**config.mk**
```make
export PLATFORM = asap7
export DESIGN_NAME = dial_tracker
export DESIGN_NICKNAME = d
export VERILOG_FILES = /design/src/rtl/dial_tracker.sv
export SDC_FILE = /design/constraint.sdc
export NUM_CORES = 1
export LEC_CHECK = 0
export BUFFER_PORTS_ARGS = -buffer_cell BUFx4_ASAP7_75t_R
export CAP_MARGIN = 20
export CORE_MARGIN = 1
export CORE_UTILIZATION = 59
export CORNER = TC
export DETAILED_ROUTE_END_ITERATION = 7
export PLACE_DENSITY = 0.79
export SYNTH_ARGS = -nofsm -noshare
export SYNTH_HDL_FRONTEND = slang
export SYNTH_SLANG_ARGS = --single-unit
export TNS_END_PERCENT = 30
```
**constraint.sdc**
```tcl
# times in ps, capacitances in fF
create_clock -name clk -period 600 [get_ports clk]
set_input_delay 120 -clock clk [delete_from_list [all_inputs] [get_ports clk]]
set_output_delay 120 -clock clk [all_outputs]
set_load 10 [all_outputs]
```
**src/rtl/dial_tracker.sv**
```systemverilog
// Handshaked modulo-MODULUS dial that counts landings on 0 and every click showing 0.
// Optional DIAL_CNT_SAT_EN: counters saturate and raise a sticky ovf instead of wrapping.
//
// state  | meaning
// -------+-------------------------------------------------------------
// IDLE   | waiting for a command; in_ready follows en
// REDUCE | strip full revolutions from rem, then apply the remainder
module dial_tracker #(
    parameter int MODULUS = 100,
    parameter int START   = 50,
    parameter int MAG_W   = 10,
    parameter int CNT_W   = 16,
    parameter int POS_W   = $clog2(MODULUS)
) (
    input  logic             clk,
    input  logic             rst,
    input  logic             en,
    input  logic             in_valid,
    output logic             in_ready,
    input  logic             dir,
    input  logic [MAG_W-1:0] mag,
    output logic [POS_W-1:0] pos,
    output logic [CNT_W-1:0] land_cnt,
    output logic [CNT_W-1:0] cross_cnt,
    output logic             done,
    output logic             busy,
    output logic             ovf
);

    localparam int AW = (MAG_W > POS_W + 1) ? MAG_W : POS_W + 1;
    localparam logic [AW-1:0] MOD_A = AW'(MODULUS);

    typedef enum logic [0:0] {IDLE, REDUCE} state_t;

    state_t           state, state_nxt;
    logic             dir_q, dir_nxt;
    logic [MAG_W-1:0] rem, rem_nxt;
    logic [POS_W-1:0] pos_q, pos_nxt;
    logic [CNT_W-1:0] land_q, land_nxt;
    logic [CNT_W-1:0] cross_q, cross_nxt;
    logic             ovf_q, ovf_nxt;
    logic             done_r;
    logic             final_edge, cross_inc, land_inc;
    logic [AW-1:0]    rem_a, pos_a, sum_a;

    always_comb begin
        state_nxt  = state;
        dir_nxt    = dir_q;
        rem_nxt    = rem;
        pos_nxt    = pos_q;
        final_edge = 1'b0;
        cross_inc  = 1'b0;
        land_inc   = 1'b0;
        rem_a      = AW'(rem);
        pos_a      = AW'(pos_q);
        sum_a      = pos_a + rem_a;
        case (state)
            IDLE: begin
                if (in_valid) begin
                    dir_nxt   = dir;
                    rem_nxt   = mag;
                    state_nxt = REDUCE;
                end
            end
            REDUCE: begin
                if (rem_a >= MOD_A) begin
                    // a full revolution passes 0 exactly once
                    rem_nxt   = MAG_W'(rem_a - MOD_A);
                    cross_inc = 1'b1;
                end else begin
                    final_edge = 1'b1;
                    state_nxt  = IDLE;
                    if (!dir_q) begin
                        if (sum_a >= MOD_A) begin
                            pos_nxt   = POS_W'(sum_a - MOD_A);
                            cross_inc = 1'b1;
                        end else begin
                            pos_nxt = POS_W'(sum_a);
                        end
                    end else if (rem_a == '0) begin
                        pos_nxt = pos_q;
                    end else if (pos_a == '0) begin
                        // leaving 0 to the left does not show 0 again
                        pos_nxt = POS_W'(MOD_A - rem_a);
                    end else if (rem_a == pos_a) begin
                        pos_nxt   = '0;
                        cross_inc = 1'b1;
                    end else if (rem_a > pos_a) begin
                        pos_nxt   = POS_W'(pos_a + MOD_A - rem_a);
                        cross_inc = 1'b1;
                    end else begin
                        pos_nxt = POS_W'(pos_a - rem_a);
                    end
                    land_inc = (pos_nxt == '0);
                end
            end
            default: state_nxt = IDLE;
        endcase
    end

    always_comb begin
        land_nxt  = land_q;
        cross_nxt = cross_q;
        ovf_nxt   = ovf_q;
`ifdef DIAL_CNT_SAT_EN
        if (land_inc) begin
            if (&land_q) ovf_nxt = 1'b1;
            else         land_nxt = land_q + CNT_W'(1);
        end
        if (cross_inc) begin
            if (&cross_q) ovf_nxt = 1'b1;
            else          cross_nxt = cross_q + CNT_W'(1);
        end
`else
        if (land_inc)  land_nxt  = land_q + CNT_W'(1);
        if (cross_inc) cross_nxt = cross_q + CNT_W'(1);
`endif
    end

    always_ff @(posedge clk) begin
        if (!rst) begin
            state   <= IDLE;
            dir_q   <= 1'b0;
            rem     <= '0;
            pos_q   <= POS_W'(START);
            land_q  <= '0;
            cross_q <= '0;
            ovf_q   <= 1'b0;
            done_r  <= 1'b0;
        end else if (en) begin
            state   <= state_nxt;
            dir_q   <= dir_nxt;
            rem     <= rem_nxt;
            pos_q   <= pos_nxt;
            land_q  <= land_nxt;
            cross_q <= cross_nxt;
            ovf_q   <= ovf_nxt;
            done_r  <= final_edge;
        end
    end

    // a pulse caught by en=0 is held and shown once en returns
    assign done      = done_r & en;
    assign in_ready  = (state == IDLE) & en;
    assign busy      = (state != IDLE);
    assign pos       = pos_q;
    assign land_cnt  = land_q;
    assign cross_cnt = cross_q;
    assign ovf       = ovf_q;

endmodule

```
======== Yosys cells after proc, flatten, opt, wreduce, memory -nomap -nowiden ========
Cells that the tools add are included.
storage, ports and cells
  output and inout port bits .............. 43
  input bits .............................. 15
  bits in registers ....................... 52
  logic and storage cells ................. 60
operators by class
  muxes and demuxes ....................... 26
  bitwise logic cells ..................... 4
  reductions and logical operators ........ 8
  order comparisons ....................... 3
  equality and inequality tests ........... 3
  add/subtract/negate cells ............... 9
operators by type and width
  kind                                                   count
  two-way mux 7 bit                                      8
  adder 16 x 1 -> 16 bit, second input constant          2
  >= comparator 10 x 7 -> 1 bit, second input constant   2
  two-way mux 10 bit                                     2
  case mux 10 bit (2 select lines)                       1
  logical NOT 7 bit                                      2
  two-way mux 1 bit                                      14
  subtractor 7 bit                                       2
  adder 7 x 10 -> 10 bit                                 1
  equality test 10 x 7 -> 1 bit                          1
  greater-than comparator 10 x 7 -> 1 bit                1
  logical NOT 10 bit                                     1
  subtractor 10 x 7 -> 10 bit, second input constant     1
  AND reduction 3 bit                                    3
  adder 7 bit, second input constant                     1
  subtractor 7 bit, first input constant                 1
  subtractor 7 bit, second input constant                1
  AND reduction 2 bit                                    2
  bitwise AND 1 bit                                      2
  inequality test 2 x 1 -> 1 bit, second input constant  1
  inequality test 2 bit, second input constant           1
  NOT 1 bit                                              2
  case mux 1 bit (2 select lines)                        1

======== Longest topological paths before layout ========
Gate-level depths: netlist of the first run.
  word-level depth ........................ 13
  depth in mapped cells ................... 14

======== Worst setup path before layout of the first run ========
No wires, ideal clock.
  path kind ............................... register -> register
  from .................................... register pos_q[1] (netlist: pos[1])
  to ...................................... register land_q[14] (netlist: land_cnt[14])
  path slack .............................. 58.6 ps
  setup time .............................. 20.5 ps
  period minus slack after synthesis ...... 541.4 ps
  buffers on the path ..................... 1
  stages on the path, launching flop included .. 14
  required time ........................... 579.5 ps
  arrival time ............................ 520.9 ps
  cell sequence ........................... DFFHQNx1 -> INVx1 -> FAx1 -> AND2x2 -> AO221x1 -> NAND2x1 -> XNOR2x2 -> OA211x2 -> AO211x2 -> AND5x1 -> AND5x2 -> BUFx6f -> AND3x1 -> OA211x2
between the ends
  cells in the longest elaborated chain, start to end .. 13
ends and longest elaborated chain
  element                          RTL line  source
  start: declaration               38        logic [POS_W-1:0] pos_q, pos_nxt;
  start signal: assignment         125       pos_q <= POS_W'(START);
  start signal: assignment         134       pos_q <= pos_nxt;
  adder 7 bit                      89        pos_nxt = POS_W'(pos_a + MOD_A - rem_a);
  subtractor 7 bit                 89
  two-way mux 7 bit                88        end else if (rem_a > pos_a) begin
  two-way mux 7 bit                85        end else if (rem_a == pos_a) begin
  two-way mux 7 bit                82        end else if (pos_a == '0) begin
  two-way mux 7 bit                80        end else if (rem_a == '0) begin
  two-way mux 7 bit *              73        if (!dir_q) begin
  two-way mux 7 bit *              66        if (rem_a >= MOD_A) begin
  two-way mux 7 bit *              57        case (state)
  logical NOT 7 bit *              94        land_inc = (pos_nxt == '0);
  two-way mux 1 bit *              66
  two-way mux 1 bit *              57
  AND reduction 2 bit (no line) *  n/a
  end signal: assignment           135       land_q <= land_nxt;
  end: declaration                 39        logic [CNT_W-1:0] land_q, land_nxt;
Every way passes the cells marked *; elsewhere a longest branch is shown, timed or not. The select of a mux whose other input is x is not followed.
A chain may end at the register's enable or synchronous reset.

======== Worst setup path in the final report of the first run ========
  from .................................... register pos_q[0] (netlist: pos[0])
  to ...................................... register land_q[10] (netlist: land_cnt[10])
Same word-level chain as after synthesis.

==> impl_metrics.py, run 1 <==
metrics = {
    "status": {
        "outcome": "completed",
    },
    "clock_network": {
        "cts_hold_buffers": 0,
        "cts_sinks": 52,
        "cts-root-buf": "BUFx2",
        "cts_buffers": 5,
        "cts_tree": "built",
        "postCtsSetupBuffers": 0,
        "cts_resized": 0,
        "insertion_delay_ps": 61,
        "cts_buffer_depth": 2,
        "h-tree-depth": 2,
        "cts.reportedPaths.clkPinSlew_ps": 50,
    },
    "global_route": {
        "grt_max_degree": 54,
        "grt_pass1_vias": 4213,
        "track_usage_pct": 9.945,
        "grt-ovfl-total": 0,
        "grt_pass1_wl_mm": 1.951,
    },
    "timing": {
        "rsz0062_at_grt": "no",
        "hold_viol_final": 0,
        "skew_ps": 6.121,
        "maxSlewViolCount": 0,
        "setup_viol": 0,
        "fmax_mhz": 1745,
        "fin_tns_setup_ps": 0,
        "worst_pin_slew_ps": 181.8,
        "max_slew_margin_pct": 43.19,
        "min_period_ps": 573.0,
        "fin_crit_sh_pct": 95.50,
    },
    "pwr": {
        "leakagePower_nw": 65.31,
        "p_per_area_nw_per_um2": 3781,
        "power_w": 0.0002518,
        "peakVddDrop_uv": 1328,
    },
    "synth": {
        "synthXorXnorAreaFrac_pct": 7.630,
        "yosysUniqueCellTypes": 42,
        "async_flop_share_pct": 0,
        "avgSynthCellArea_um2": 0.1222,
        "ys_seq_area_share_pct": 25.43,
        "synth_ff_type": "DFFHQNx1",
        "synth_compound_area_share_pct": 26.27,
        "synthesis.nets": 509,
        "synthAdderAreaFrac_pct": 3.375,
        "synth_comb_area_leader": "simple AND/OR/NAND/NOR gates",
        "synthSimpleGateAreaFrac_pct": 28.32,
        "synth_top_cell_area_share_pct": 25.43,
        "netlist_area_um2": 59.62,
        "synthCells": 488,
        "yosys-top-cells-area": "DFFHQNx1 (25%), OA211x2 (5.7%), XNOR2x2 (5.1%), NAND2x1 (4.5%), INVx1 (4.2%)",
        "yosysWarnings": 1,
        "synth_top_cell_by_area": "DFFHQNx1",
        "ys_ff_latch": 52,
    },
    "floorplan": {
        "dieArea_um2": 145.3,
        "initial_core_util_pct": 61.40,
        "placementRows": 36,
        "die_h_um": 12.05,
        "io_pins": 58,
        "coreArea_um2": 97.10,
        "die_w_um": 12.05,
    },
    "detailed_routing": {
        "via_per_inst": 7.538,
        "wl_per_cell_um": 1.962,
        "drc_errors": 0,
        "dr_total_vias": 4568,
        "drt_iter0_markers": 122,
        "wirelength_mm": 1.189,
        "ant_nets": 0,
        "drtPass1Iterations": 4,
    },
    "setup_path": {
        "crit_path_end": "land_cnt[10]$_SDFFE_PN0P_",
        "crit_path_start": "pos[0]$_SDFFE_PN0P_",
        "critical_path_required_ps": 651,
        "start_kind": "register",
        "cp_max_fo": 12,
        "r2r-start": "pos[0]$_SDFFE_PN0P_",
        "critPathArrivalTime_ps": 624,
        "worstSetupPathType": "register to register",
        "worstReg2RegEnd": "land_cnt[10]$_SDFFE_PN0P_",
        "reg2reg_slack_ps": 27,
        "r2r_cells": 13,
        "endpoint_kind": "register",
    },
    "final_layout": {
        "final_core_util_pct": 68.59,
        "syn_to_final_growth_pct": 11.71,
        "final_area_um2": 66.60,
        "nFillCells": 533,
        "diodes": 0,
        "nNetsFinal": 554,
        "drive_above_1_share_pct": 39.33,
    },
    "place": {
        "gp_congestion": 0.6201,
        "dpl_cell_area_um2": 65.64,
        "dpl.hpwl_um": 922.9,
        "io_buffer_count": 56,
    },
    "run": {
        "maxCapViolCount": 0,
    },
    "min_path": {
        "min_path_type": "register to register",
    },
}
==> cell families (layout without fill, tap and decap cells) <==
group                    count (synthesis)  count (layout)
AND/OR/NAND/NOR                        179             179
other                                    1               1
buffers and inverters                   88             134
adder cells (fa/ha/maj)                 12              12
AO/OA/AOI/OAI                          128             128
XOR/XNOR                                28              28
flip-flops                              52              52
==> registers in the layout, indices dropped and copies added (netlist names) <==
register / cells
done_r: 1
pos: 7
rem: 10
busy: 1
land_cnt: 16
cross_cnt: 16
dir_q: 1
==> metal layers <==
layer	wire length [um]	global-route usage [%]	part of all wire, %	up-vias
M1	-	-	-	1782
M4	115	2.824	9.7	50
M7	0	0	0	-
M5	41	2.497	3.4	0
M6	0	0	0	0
M3	580	19.98	49	300
M2	452	22.96	38	2436
==> how the worst min path moves through the flow <==
stage,from,to,cells past startpoint
2_1_floorplan,cross_cnt[15]$_SDFFE_PN0P_,cross_cnt[15]$_SDFFE_PN0P_,2
3_3_place_gp,cross_cnt[15]$_SDFFE_PN0P_,cross_cnt[15]$_SDFFE_PN0P_,2
3_5_place_dp,cross_cnt[15]$_SDFFE_PN0P_,cross_cnt[15]$_SDFFE_PN0P_,2
4_1_cts,cross_cnt[11]$_SDFFE_PN0P_,cross_cnt[11]$_SDFFE_PN0P_,1
5_1_grt,cross_cnt[11]$_SDFFE_PN0P_,cross_cnt[11]$_SDFFE_PN0P_,1
6_report,cross_cnt[15]$_SDFFE_PN0P_,cross_cnt[15]$_SDFFE_PN0P_,2
==> cells in the final DEF (no fill, tap or decap), types with 11 or more instances in the layout <==
cell and count:
OA21x2 11, OR3x1 17, OA211x2 29, BUFx4 56, OR2x2 25, AND3x1 27
AOI21x1 11, NAND2x1 31, AOI211x1 14, AO21x1 25, AND2x2 28, AND4x1 20
OAI21x1 15, INVx1 57, XNOR2x2 19, DFFHQNx1 52
==> power breakdown <==
| group | switching, W | internal (W) | leakage [nW] | total, W |
|---|---|---|---|---|
| sequential | 0.00000482 | 0.000105 | 11.4 | 0.000110 |
| combinational | 0.0000469 | 0.0000417 | 53.0 | 0.0000886 |
| clock | 0.0000350 | 0.0000185 | 0.858 | 0.0000535 |
| total | 0.0000867 | 0.000165 | 65.3 | 0.000252 |
==> final cells by class <==
| cell class | count | area [um^2] | area share, % |
|---|---|---|---|
| multi-input combinational | 347 | 39.10 | 58.71 |
| sequential | 52 | 15.16 | 22.77 |
| timing repair buffer | 65 | 6.503 | 9.764 |
| inverter | 61 | 2.726 | 4.094 |
| tap | 72 | 2.100 | 3.152 |
| clock buffer | 7 | 0.6415 | 0.9632 |
| clock inverter | 1 | 0.3208 | 0.4816 |
| tie | 1 | 0.04374 | 0.06567 |
==> critical path, stage by stage, from the launching register on <==
cell      delay, ps
DFFHQNx1         79
OR2x2            35
FAx1             38
INVx1            31
OA21x2           26
OA211x2          31
OR4x1            56
OR3x1            49
AO32x1           38
NOR3x1           21
AND5x2           61
BUFx3            40
AND4x1           35
OR2x2            20
==> cells in the mapped netlist (all sizes together), types with 2 or more instances <==
cell / instances
NAND3: 2
OA211: 29
OA21: 11
FA: 6
MAJ: 6
AOI211: 14
AO221: 3
AO22: 5
DFFHQN: 52
OAI21: 15
XNOR2: 23
INV: 61
AND4: 20
OR5: 4
OR4: 8
AND3: 27
AO21: 27
AND2: 28
OAI22: 2
BUF: 27
AO32: 3
OA22: 2
NOR2: 10
AO211: 3
OR3: 17
AND5: 3
XOR2: 5
AOI21: 11
OR2: 25
NAND2: 31
NOR3: 4
==> through the flow <==
| step | setup slack [ps] | hold slack, ps | cells |
|---|---|---|---|
| finish | 27.00 | 66.99 | 606 |
| global route | 10.99 | 71.07 | 606 |
| CTS | 29.09 | 67.74 | 606 |
| detailed placement | 35.49 | 68.34 | 598 |
| global placement | 50.73 | 66.24 | 598 |
| floorplan | 58.61 | 64.28 | 488 |
Power figures use the tool's default switching activity.
==> run 2, diff against run 1 <==
--- a/config.mk
+++ b/config.mk
@@ -7,11 +7,13 @@
 export LEC_CHECK = 0
 export BUFFER_PORTS_ARGS = -buffer_cell BUFx4_ASAP7_75t_R
 export CAP_MARGIN = 20
+export CORE_ASPECT_RATIO = 1.25
 export CORE_MARGIN = 1
-export CORE_UTILIZATION = 59
+export CORE_UTILIZATION = 60
 export CORNER = TC
+export CTS_BUF_LIST = BUFx4_ASAP7_75t_R
 export DETAILED_ROUTE_END_ITERATION = 7
-export PLACE_DENSITY = 0.79
+export PLACE_DENSITY = 0.81
 export SYNTH_ARGS = -nofsm -noshare
 export SYNTH_HDL_FRONTEND = slang
 export SYNTH_SLANG_ARGS = --single-unit
==> impl_metrics.py, run 2 (synthesis gave the netlist of run 1 again) <==
metrics = {
    "final_layout": {
        "final_common_cell": "BUFx4",
        "nNetsFinal": 551,
        "instances_no_fill": 611,
        "diodes": 0,
        "syn_to_final_growth_pct": 11.40,
        "nFillCells": 519,
        "drive_above_1_share_pct": 38.98,
        "final_core_util_pct": 69.44,
        "final_cell_mix": "BUFx4 (62), INVx1 (57), DFFHQNx1 (52)",
    },
    "global_route": {
        "track_usage_pct": 10.14,
        "busiest_layer": "M3",
        "grt_max_degree": 54,
        "grt_pass1_vias": 4275,
        "grt_pass1_wl_mm": 1.965,
        "grt-ovfl-total": 0,
        "use_m4_pct": 2.134,
        "use_m3_pct": 22.59,
        "use_m2_pct": 20.95,
    },
    "pwr": {
        "peakVddDrop_uv": 1567,
        "pwr-share-seq_pct": 43.5,
        "power.share.switching_pct": 34.28,
        "p_per_area_nw_per_um2": 3822,
        "p_int_w": 0.0001667,
        "combinationalPowerShare_pct": 34.5,
        "leakagePower_nw": 64.82,
        "p_clk_share_pct": 22.0,
        "p_sw_w": 0.00008702,
    },
    "place": {
        "gp_congestion": 0.5565,
        "post-place-cells": 603,
        "dpl.hpwl_um": 932.7,
        "io_buffer_count": 56,
    },
    "floorplan": {
        "placementRows": 40,
        "die_w_um": 10.92,
        "die_h_um": 13.14,
        "dieArea_um2": 143.5,
        "coreArea_um2": 95.64,
        "initial_core_util_pct": 62.33,
        "io_pins": 58,
    },
    "timing": {
        "hold_viol_final": 0,
        "min_period_ps": 573.4,
        "max_slew_margin_pct": 43.16,
        "fin_tns_setup_ps": 0,
        "skew_ps": 4.450,
        "rsz0062_at_grt": "no",
        "maxSlewViolCount": 0,
        "fin_crit_sh_pct": 95.57,
        "fmax_mhz": 1744,
        "setup_viol": 0,
        "worst_pin_slew_ps": 181.9,
    },
    "detailed_routing": {
        "drtPass1Iterations": 4,
        "wl_per_cell_um": 1.946,
        "ant_nets": 0,
        "via_per_inst": 7.324,
        "wirelength_mm": 1.189,
        "drc_errors": 0,
        "dr_total_vias": 4475,
        "drt_iter0_markers": 154,
    },
    "setup_path": {
        "critPathArrivalTime_ps": 621,
        "cp_max_fo": 30,
        "endpoint_kind": "register",
        "start_kind": "register",
        "critical_path_required_ps": 648,
        "worstSetupPathType": "register to register",
    },
    "clock_network": {
        "cts_buffer_depth": 2,
        "insertion_delay_ps": 60,
        "postCtsSetupBuffers": 0,
        "h-tree-depth": 2,
        "cts_tree": "built",
        "cts_sinks": 52,
        "cts.reportedPaths.clkPinSlew_ps": 31,
        "cts_hold_buffers": 0,
        "cts_buffers": 5,
        "cts_resized": 0,
        "cts-root-buf": "BUFx4",
    },
    "run": {
        "maxCapViolCount": 0,
    },
    "status": {
        "outcome": "completed",
    },
    "min_path": {
        "min_path_type": "register to register",
    },
}
run 2: cell types whose count changed in the layout (fill, tap and decap cells not counted):
cell          delta
BUFx10           -1
BUFx2            -6
BUFx3            -3
BUFx4            +6
CKINVDCx5p33     -1
INVx4            +1
INVx5            +1
run 2: layout make-up:
type / instances / area, um^2 / share of cell area [%]
Tap cell: 80 / 2.333 / 3.513
Inverter: 61 / 2.726 / 4.105
Clock inverter: 2 / 0.1895 / 0.2854
Tie cell: 1 / 0.04374 / 0.06586
Sequential cell: 52 / 15.16 / 22.83
Multi-Input combinational cell: 347 / 39.10 / 58.88
Timing Repair Buffer: 62 / 6.240 / 9.396
Clock buffer: 6 / 0.6124 / 0.9221
run 2: path summary, 6_finish.rpt:
path,endpoint,startpoint,depth (start not counted),slack (ps)
max,land_cnt[0]$_SDFFE_PN0P_,pos[0]$_SDFFE_PN0P_,12,27
min,cross_cnt[15]$_SDFFE_PN0P_,cross_cnt[15]$_SDFFE_PN0P_,2,66
max reg2reg,land_cnt[0]$_SDFFE_PN0P_,pos[0]$_SDFFE_PN0P_,12,27
min reg2reg,cross_cnt[15]$_SDFFE_PN0P_,cross_cnt[15]$_SDFFE_PN0P_,2,66
run 2: per-layer routing:
metal	up-vias	wire, um
M7	-	0
M6	0	0
M5	0	45
M4	53	86
M3	259	636
M2	2388	421
M1	1775	-
run 2: through the flow:
step,hold slack (ps),area (um^2),power [W],setup WS (ps)
after global placement,65.74,65.61,0.0002013,43.00
after CTS,66.01,66.41,0.0002537,33.87
after global routing,67.49,66.41,0.0002608,14.24
after floorplan,64.28,59.62,0.0001920,58.61
after detailed placement,66.32,65.61,0.0002022,34.63
final,65.67,66.41,0.0002538,26.59
run 2: power groups by stage:
stage                     registers [W]  logic (W)  clock network, W
after global placement         0.000115  0.0000864                 0
after CTS                      0.000111  0.0000872         0.0000559
final                          0.000111  0.0000875         0.0000557
after floorplan                0.000112  0.0000796                 0
after detailed placement       0.000115  0.0000871                 0
after global routing           0.000111  0.0000910         0.0000591
run 2: critical path: stages, from the launching register on:
cell and delay (ps):
DFFHQNx1 74, OR2x2 35, FAx1 38, INVx1 31
OA21x2 27, OA211x2 31, OR4x1 55, OR3x1 47
AO32x1 37, NOR3x1 21, AND5x2 93, OR2x2 40
AND3x1 24
==> run 3, diff against run 2 <==
--- a/config.mk
+++ b/config.mk
@@ -5,7 +5,6 @@
 export SDC_FILE = /design/constraint.sdc
 export NUM_CORES = 1
 export LEC_CHECK = 0
-export BUFFER_PORTS_ARGS = -buffer_cell BUFx4_ASAP7_75t_R
 export CAP_MARGIN = 20
 export CORE_ASPECT_RATIO = 1.25
 export CORE_MARGIN = 1
@@ -13,7 +12,9 @@
 export CORNER = TC
 export CTS_BUF_LIST = BUFx4_ASAP7_75t_R
 export DETAILED_ROUTE_END_ITERATION = 7
-export PLACE_DENSITY = 0.81
+export DONT_BUFFER_PORTS = 1
+export GPL_ROUTABILITY_DRIVEN = 0
+export PLACE_DENSITY = 0.75
 export SYNTH_ARGS = -nofsm -noshare
 export SYNTH_HDL_FRONTEND = slang
 export SYNTH_SLANG_ARGS = --single-unit
==> impl_metrics.py, run 3 (synthesis gave the netlist of run 1 again) <==
metrics = {
    "clock_network": {
        "cts_buffers": 5,
        "cts_hold_buffers": 0,
        "cts_resized": 0,
        "postCtsSetupBuffers": 0,
        "cts_tree": "built",
        "insertion_delay_ps": 61,
        "cts-root-buf": "BUFx4",
        "cts_sinks": 52,
        "h-tree-depth": 2,
        "cts_buffer_depth": 2,
        "cts.reportedPaths.clkPinSlew_ps": 32,
    },
    "floorplan": {
        "placementRows": 40,
        "die_w_um": 10.92,
        "coreArea_um2": 95.64,
        "initial_core_util_pct": 62.33,
        "io_pins": 58,
        "dieArea_um2": 143.5,
        "die_h_um": 13.14,
    },
    "global_route": {
        "grt_pass1_vias": 4010,
        "grt_max_degree": 54,
        "track_usage_pct": 9.615,
        "grt-ovfl-total": 0,
        "grt_pass1_wl_mm": 1.870,
    },
    "min_path": {
        "min_path_type": "primary input to register",
    },
    "timing": {
        "setup_viol": 0,
        "fin_tns_setup_ps": 0,
        "worst_pin_slew_ps": 177.2,
        "fmax_mhz": 1741,
        "fin_crit_sh_pct": 95.75,
        "min_period_ps": 574.5,
        "hold_viol_final": 0,
        "finalWorstSetupSlack_ps": 25.53,
        "skew_ps": 4.618,
        "rsz0062_at_grt": "no",
        "maxSlewViolCount": 0,
        "max_slew_margin_pct": 44.63,
    },
    "place": {
        "post-place-cells": 554,
        "dpl_cell_area_um2": 60.51,
        "pre_cts_slack_ps": 34.21,
        "io_buffer_count": 0,
        "dpl.hpwl_um": 888.4,
    },
    "detailed_routing": {
        "wl_per_cell_um": 2.048,
        "drtPass1Iterations": 4,
        "drt_iter0_markers": 158,
        "dr_total_vias": 4304,
        "wirelength_mm": 1.151,
        "ant_nets": 0,
        "via_per_inst": 7.658,
        "drc_errors": 0,
    },
    "setup_path": {
        "start_kind": "register",
        "endpoint_kind": "register",
        "critical_path_required_ps": 649,
        "cp_max_fo": 30,
        "worstSetupPathType": "register to register",
        "critPathArrivalTime_ps": 623,
    },
    "run": {
        "maxCapViolCount": 0,
    },
    "final_layout": {
        "nNetsFinal": 502,
        "final_area_um2": 61.29,
        "final_common_cell": "INVx1",
        "syn_to_final_growth_pct": 2.812,
        "diodes": 0,
        "drive_above_1_share_pct": 32.78,
        "final_cell_mix": "INVx1 (57), DFFHQNx1 (52), NAND2x1 (31)",
        "instances_no_fill": 562,
    },
    "pwr": {
        "p_per_area_nw_per_um2": 4042,
        "peakVddDrop_uv": 1400,
        "leakagePower_nw": 54.98,
        "power_w": 0.0002478,
    },
    "status": {
        "outcome": "completed",
    },
}
run 3: cell count changes in the layout (fill, tap and decap cells not counted), sizes merged:
| cell | before | now |
|---|---|---|
| BUF | 68 | 18 |
| INV | 63 | 64 |
run 3: report_power, final:
group          switching [W]  internal (W)
clock              0.0000369     0.0000180
sequential        0.00000549      0.000105
combinational      0.0000436     0.0000387
run 3: area by class of cell:
type                            instances  area [um^2]
Clock buffer                            5       0.5103
Clock inverter                          3       0.2770
Fill cell                             523        34.35
Inverter                               61        2.726
Multi-Input combinational cell        347        39.10
Sequential cell                        52        15.16
Tap cell                               80        2.333
Tie cell                                1      0.04374
Timing Repair Buffer                   13        1.137
run 3: final timing paths:
check / startpoint / endpoint / slack, ps / depth (start not counted)
worst max-delay path: pos[0]$_SDFFE_PN0P_ / land_cnt[0]$_SDFFE_PN0P_ / 26 / 12
worst min-delay path: rst / pos[4]$_SDFFE_PN1P_ / 54 / 1
worst max register to register: pos[0]$_SDFFE_PN0P_ / land_cnt[0]$_SDFFE_PN0P_ / 26 / 12
worst min register to register: cross_cnt[15]$_SDFFE_PN0P_ / cross_cnt[15]$_SDFFE_PN0P_ / 65 / 2
run 3: worst max-delay path, cell delays in order (launching register included):
cell	delay, ps
DFFHQNx1	76
OR2x2	36
FAx1	38
INVx1	31
OA21x2	27
OA211x2	31
OR4x1	55
OR3x1	48
AO32x1	38
NOR3x1	21
AND5x2	89
OR2x2	40
AND3x1	24
run 3: metal layers:
layer	part of all wire, %	wire, um	vias up	global-route usage (%)
M1	-	-	1677	-
M2	35	401	2322	19.73
M3	52	597	254	21.06
M4	9.0	104	51	2.632
M5	4.1	47	0	2.981
M6	0	0	0	0
M7	0	0	-	0
run 3: metrics by stage:
step,hold slack (ps),utilization (%)
2_1_floorplan,64.28,-
3_3_place_gp,65.23,63.26
3_5_place_dp,66.37,63.26
4_1_cts,51.27,64.09
5_1_grt,49.66,64.09
6_report,54.47,64.09
